[src/rtl/innerproduct_seq_ctrl.sv]
// Sequential window inner product: one MAC per cycle over N_TAPS latched pixels,
// theta fetched from an external combinational coefficient table.
module innerproduct_seq_ctrl #(
    parameter int N_TAPS = 81,
    parameter int PIX_W  = 7,
    parameter int ACC_W  = 32,
    parameter int ADDR_W = 7
) (
    input  logic                      clk,
    input  logic                      rst,
    input  logic                      in_valid,
    output logic                      in_ready,
    input  logic [N_TAPS*PIX_W-1:0]   pix_in,
    output logic [ADDR_W-1:0]         coef_addr,
    input  logic [ACC_W-1:0]          coef_data,
    output logic                      out_valid,
    input  logic                      out_ready,
    output logic [ACC_W-1:0]          hprime,
    output logic                      busy
);

    typedef enum logic [1:0] {IDLE, RUN, DONE} state_t;

    localparam logic [ADDR_W-1:0] LAST = ADDR_W'(N_TAPS - 1);

    state_t                    state, state_nxt;
    logic [ADDR_W-1:0]         idx, idx_nxt;
    logic [ACC_W-1:0]          acc, acc_nxt, prod;
    logic [N_TAPS*PIX_W-1:0]   win;
    logic                      load;
    logic [PIX_W-1:0]          taps [N_TAPS];

    for (genvar k = 0; k < N_TAPS; k++) begin : g_tap
        assign taps[k] = win[k*PIX_W +: PIX_W];
    end

    // Pixel is zero-extended; the product is kept at ACC_W so signed theta wraps correctly.
    assign prod = ACC_W'(taps[idx]) * coef_data;
    assign busy = (state != IDLE);

    always_ff @(posedge clk or posedge rst) begin
        if (rst) begin
            state <= IDLE;
            idx   <= '0;
            acc   <= '0;
            win   <= '0;
        end else begin
            state <= state_nxt;
            idx   <= idx_nxt;
            acc   <= acc_nxt;
            if (load) win <= pix_in;
        end
    end

    always_comb begin
        state_nxt = state;
        idx_nxt   = idx;
        acc_nxt   = acc;
        load      = 1'b0;
        in_ready  = 1'b0;
        out_valid = 1'b0;
        coef_addr = '0;
        hprime    = '0;
        case (state)
            IDLE: begin
                in_ready = 1'b1;
                if (in_valid) begin
                    load      = 1'b1;
                    idx_nxt   = '0;
                    acc_nxt   = '0;
                    state_nxt = RUN;
                end
            end
            RUN: begin
                coef_addr = idx;
                acc_nxt   = acc + prod;
                // idx parks on the last tap so coef_addr stays inside the table
                if (idx == LAST) state_nxt = DONE;
                else             idx_nxt   = idx + ADDR_W'(1);
            end
            DONE: begin
                out_valid = 1'b1;
                hprime    = acc;
                if (out_ready) state_nxt = IDLE;
            end
            default: state_nxt = IDLE;
        endcase
    end

endmodule

[config.mk]
export PLATFORM = ihp-sg13g2
export DESIGN_NAME = innerproduct_seq_ctrl
export DESIGN_NICKNAME = d
export VERILOG_FILES = /design/src/rtl/innerproduct_seq_ctrl.sv
export SDC_FILE = /design/constraint.sdc
export NUM_CORES = 2
export LEC_CHECK = 0
export ABC_CLOCK_PERIOD_IN_PS = 29400
export BUFFER_PORTS_ARGS = -buffer_cell sg13g2_buf_2
export CAP_MARGIN = 20
export CORE_ASPECT_RATIO = 1.75
export CORE_MARGIN = 20
export CORE_UTILIZATION = 60
export CTS_BUF_LIST = sg13g2_buf_4 sg13g2_buf_8 sg13g2_buf_16
export DETAILED_ROUTE_END_ITERATION = 8
export PLACE_DENSITY = 0.85
export SYNTH_ARGS = -nofsm -noshare
export SYNTH_HDL_FRONTEND = slang
export SYNTH_SLANG_ARGS = --single-unit
[constraint.sdc]
create_clock -name clk -period 29.4 [get_ports clk]
set_input_delay 1.47 -clock clk [delete_from_list [all_inputs] [get_ports clk]]
set_output_delay 1.47 -clock clk [all_outputs]
set_load 0.05 [all_outputs]
# Word-level counts from Yosys, hierarchy flattened
# Cells that the tools add are included.
# classes
add_sub_neg,2
bitwise,1
n_mul,1
n_mux,18
eq_ne,7
magnitude_cmp,1
n_reduce_logical,6
# op_table
operator,n
32-bit 2-to-1 mux,2
32-bit case mux with 2 select lines,1
7-bit binary-select mux with 7-bit select,1
7-bit 2-to-1 mux,5
32-bit adder,1
7-bit by 32-bit multiplier with 32-bit output,1
7-bit case mux with 2 select lines,1
8-bit >= comparator (second input constant),1
2-bit inequality test (second input constant),4
7-bit NOT with 8-bit output,1
7-bit by 1-bit adder with 7-bit output (second input constant),1
7-bit equality test (second input constant),1
2-bit 2-to-1 mux,3
2-bit case mux with 3 select lines,1
3-bit AND reduction,2
1-bit 2-to-1 mux,4
2-bit nonzero test,2
2-bit by 1-bit equality test with 1-bit output (second input constant),1
2-bit equality test (second input constant),1
2-bit logical NOT,1
2-bit AND reduction,1
# word_totals
inputBits,603
out_inout_bits,42
elab_cells,40
ff_bits,608

# Longest topological paths before layout
# logic_depth
ltp_word,7
mapped_depth,39
mapped_depth_nobuf,26

# Worst setup path before layout
# Ideal clock, no wire load.
# synth_timing
path_kind,input to register
from,input port coef_data[1]
to,register acc[29]
t_required_ns,29.274
arrival_ns,4.806
setup_slack_ns,24.468
n_path_buf,7
stages,30
setup_ns,0.126
cell_sequence,buf_1 inv_1 nor4_1 a21oi_1 a221oi_1 buf_1 or3_1 buf_1 nand2_1 and3_1 or2_1 buf_1 xnor2_1 or3_1 buf_1 or4_1 a22oi_1 and4_1 buf_8 a221oi_1 buf_4 nor4_2 nor4_2 a221oi_1 a22oi_1 nor2_2 mux2_1 a221oi_1 xnor2_1 o21ai_1
# synth_via
elab_chain_cells,3
# synth_lines
element,line,source
start: declaration,15,"input logic [ACC_W-1:0] coef_data,"
7-bit by 32-bit multiplier with 32-bit output,38,assign prod = ACC_W'(taps[idx]) * coef_data;
32-bit adder,76,acc_nxt = acc + prod;
32-bit case mux with 2 select lines,64,case (state)
end signal: assignment,50,acc <= acc_nxt;
end: declaration,28,"logic [ACC_W-1:0] acc, acc_nxt, prod;"
# No other way between the ends.
# A chain may end at the register's enable or synchronous reset.

# Final worst setup path
# layout_timing
from,register idx[0]
to,register acc[29]
# layout_via
elab_chain_cells,7
# layout_lines
element,line,source
start: declaration,27,"logic [ADDR_W-1:0] idx, idx_nxt;"
start signal: assignment,49,idx <= idx_nxt;
7-bit NOT with 8-bit output (not written as such),38,
7-bit binary-select mux with 7-bit select,38,
7-bit 2-to-1 mux (not written as such) (2 in series),38,
7-bit by 32-bit multiplier with 32-bit output,38,
32-bit adder,76,
32-bit case mux with 2 select lines,64,
# No other way between the ends. The select of a mux whose other input is x is not followed.

==> metrics.md <==
| Metric | Value |
|---|---|
| Max Slew Vio Count | `0` |
| 1st-pass router iterations | `5` |
| Clk root buf | `buf_16` |
| Yosys cell types | `40` |
| DRC | `0` |
| Layout Area Growth over Synthesis | `11.7%` |
| Worst path most repeated cell | `buf_1` |
| Flops & latches, synth | `608` |
| Detailed Place HPWL | `about 150 mm` |
| # diodes | `0` |
| Highest net fanout along the worst path | `8` |
| Startpoint types | `register` |
| Cells taking the most area after synthesis | `dfrbpq_1 (42%), mux2_1 (18%), xnor2_1 (5.6%), mux4_1 (4.8%), nand2_1 (3.4%)` |
| Core area | `roughly 120000 um^2` |
| Slew headroom | `0.646` |
| Fin. Hold Viols | `0` |
| Drt initial violations | `between 3k and 4k` |
| Hold EP | `win[215]$_DFFE_PP0P_` |
| Top FF cell, synth | `dfrbpq_1` |
| Top cell type's share of synthesized area | `0.418` |
| Mux contribution to synthesized area | `0.228` |
| Antenna Violating Nets Remaining | `0` |
| RSZ-0062 raised after global routing | `false` |
| Outcome | `complete, but fails checks` |
| Via density | `approximately 7.5` |
| FP Rows | `about 120` |
| Tot GR Track Use | `0.168` |
| Die width | `~300 um` |
| R2r worst-path depth | `35` |
| CTS max path bufs | `3` |
| Max incr delay on CP | `between 0.4 and 0.5 ns` |
| DIE HEIGHT | `roughly 500 um` |
| Syn avg cell area | `around 18 um^2` |
| Mapped Cells | `a little under 4k` |
| Sequential cell area | `just under 30000 um^2` |
| R2r setup slk | `around 22 ns` |
| Total setup buffers inserted after CTS | `0` |
| Htree depth | `4` |
| Post-route setup slack | `approximately 22 ns` |
| CTS sink count | `roughly 610` |
| Cell with the most instances after synthesis | `mux2_1` |
| Nets | `approximately 5.2k` |
| Antenna violations before repair | `0` |
| Max-fanout violation count | `1` |
| RePlAce Congestion | `between 0.6 and 0.7` |
| Vias | `34.5k` |
| Final wirelength | `between 150 and 200 mm` |
| Xor/xnor share of the synthesized area | `0.0719` |
| Resized cells post-CTS | `0` |
| Min-delay src | `win[215]$_DFFE_PP0P_` |
| CP Data Arrival Time | `roughly 8.0 ns` |
| Clock slew at reported path FFs | `~0.030 ns` |
| Slew of the pin with the lowest slew margin | `between 0.8 and 0.9 ns` |
| CTS buffer count | `a little over 90` |
| # fillers | `between 4k and 5k` |
| Starting Density | `0.609` |
| Max Fclk | `between 100 and 150 MHz` |
| Gr ovfl total | `0` |
| Max-Cap Viols | `0` |
| Simple-gate share of the synthesized area | `0.135` |
| R2R Path End | `acc[29]$_DFFE_PP0P_` |
| Period minus WS final | `7.77 ns` |
| Worst-Skew Late Latency | `approximately 0.34 ns` |
| Critical path required time | `29.61 ns` |
| Worst hold path type | `reg2reg` |
| Finished Core Util | `0.681` |
| First-pass GRT wire length | `between 200 and 300 mm` |
| Syn Std Cell Area | `71300 um^2` |
| Final Skew | `0.0131 ns` |
| IO Pins | `645` |
| Setup tns final | `0 ns` |
| Syn Nets | `between 4k and 5k` |
| DP Area | `between 70000 and 80000 um^2` |
| Post-CTS Hold Fix Bufs | `0` |
| DIE AREA | `149000 um^2` |
| Yosys top cell by area | `dfrbpq_1` |
| Critical path class | `reg2reg` |
| Design Area, Final | `approximately 80000 um^2` |
| RR Startpoint | `idx[0]$_DFFE_PP0P_` |
| Final period util | `0.264` |
| Multi-input combinational cell area | `about 37000 um^2` |
| Failing checks | `max-fanout violations` |
| Post-Place Setup Slack | `about 22 ns` |
| Post-synthesis sequential area ratio | `0.418` |
| Critical Path End Type | `register` |
| Port Buf Inserts | `between 600 and 700` |
| Main combinational cell family by area after synthesis | `multiplexers` |
| Tap Cells | `0` |
| Hold depth | `1` |
| CTS tree | `done` |
| Largest net degree at the start of global routing | `17` |
| Top cell types by occurrence after synthesis | `mux2_1 (711), dfrbpq_1 (608), nand2_1 (336), xnor2_1 (274), buf_1 (263)` |
| Number of global-route vias before repair | `about 32k` |
| Routed wire per std cell | `between 40 and 50 um` |
| Fraction of layout cells with a size suffix above 1 | `0.170` |
| Finish-stage setup viols | `0` |
| Synth warn | `1` |
| Compound-Gate Fraction of Synth Area | `0.0804` |
| Critical path's slowest cell | `buf_1` |
-- critical path, delay by kind of cell, from the launching register on --
kind,cells,cell delay [ns]
compound gates,11,2.19
xor+xnor,4,0.74
buf+inv,10,2.93
flops,1,0.19
mux,2,0.52
simple gates,8,1.07
-- final cells by class --
type,count,area share
Sequential cell,608,0.374
Timing Repair Buffer,988,0.105
Multi-Input combinational cell,2816,0.462
Clock buffer,97,0.0552
Inverter,64,0.00444
-- cell usage in the layout, fill, tap and decap left out, drive strengths merged --
master  count
nand3      67
inv        64
xnor2     274
buf      1085
or4         7
a221oi     60
and2       77
a21oi     163
and4       12
or2        54
nand3b     11
dfrbpq    608
and3       36
nor2      217
nor3       86
nand2     339
nor4       22
xor2       79
mux2      711
nand2b     80
a21o       51
a22oi      68
mux4       89
or3        24
nor2b      41
nand4      30
o21ai     218
-- through the flow --
| step | hold WS, ns | instances |
|---|---|---|
| 2_1_floorplan | 0.281 | 3881 |
| 3_3_place_gp | 0.308 | 4476 |
| 3_5_place_dp | 0.310 | 4476 |
| 4_1_cts | 0.317 | 4573 |
| 5_1_grt | 0.322 | 4573 |
| 6_report | 0.316 | 4573 |
-- state kept, by name (all words and copies together), names as in the netlist --
signal,flops
win,567
acc,32
state,2
idx,7
-- logic make-up after synthesis --
family	Yosys count
xor+xnor	353
buf+inv	457
compound gates	560
mux	800
simple gates	1103
flops	608
-- routing by layer --
layer / up-vias / global-route usage / routed length [um]
Metal1: 15500 / - / -
Metal2: 16700 / 0.432 / 97400
Metal3: 2232 / 0.237 / 78500
Metal4: 56 / 0.0215 / 20400
Metal5: - / 0.00111 / 759
-- worst max path at each step --
stage	start	end	slack (ns)	cells after the start
2_1_floorplan	rst	acc[0]$_DFFE_PP0P_	17.52	1
3_3_place_gp	idx[0]$_DFFE_PP0P_	acc[29]$_DFFE_PP0P_	22.17	37
3_5_place_dp	idx[0]$_DFFE_PP0P_	acc[29]$_DFFE_PP0P_	21.95	37
4_1_cts	idx[0]$_DFFE_PP0P_	acc[29]$_DFFE_PP0P_	21.82	37
5_1_grt	idx[0]$_DFFE_PP0P_	acc[29]$_DFFE_PP0P_	21.13	37
6_report	idx[0]$_DFFE_PP0P_	acc[29]$_DFFE_PP0P_	21.63	35
Power is left out: the tool's default activity adds up to more than one toggle a clock period on the data nets, which glitch-free logic cannot reach.
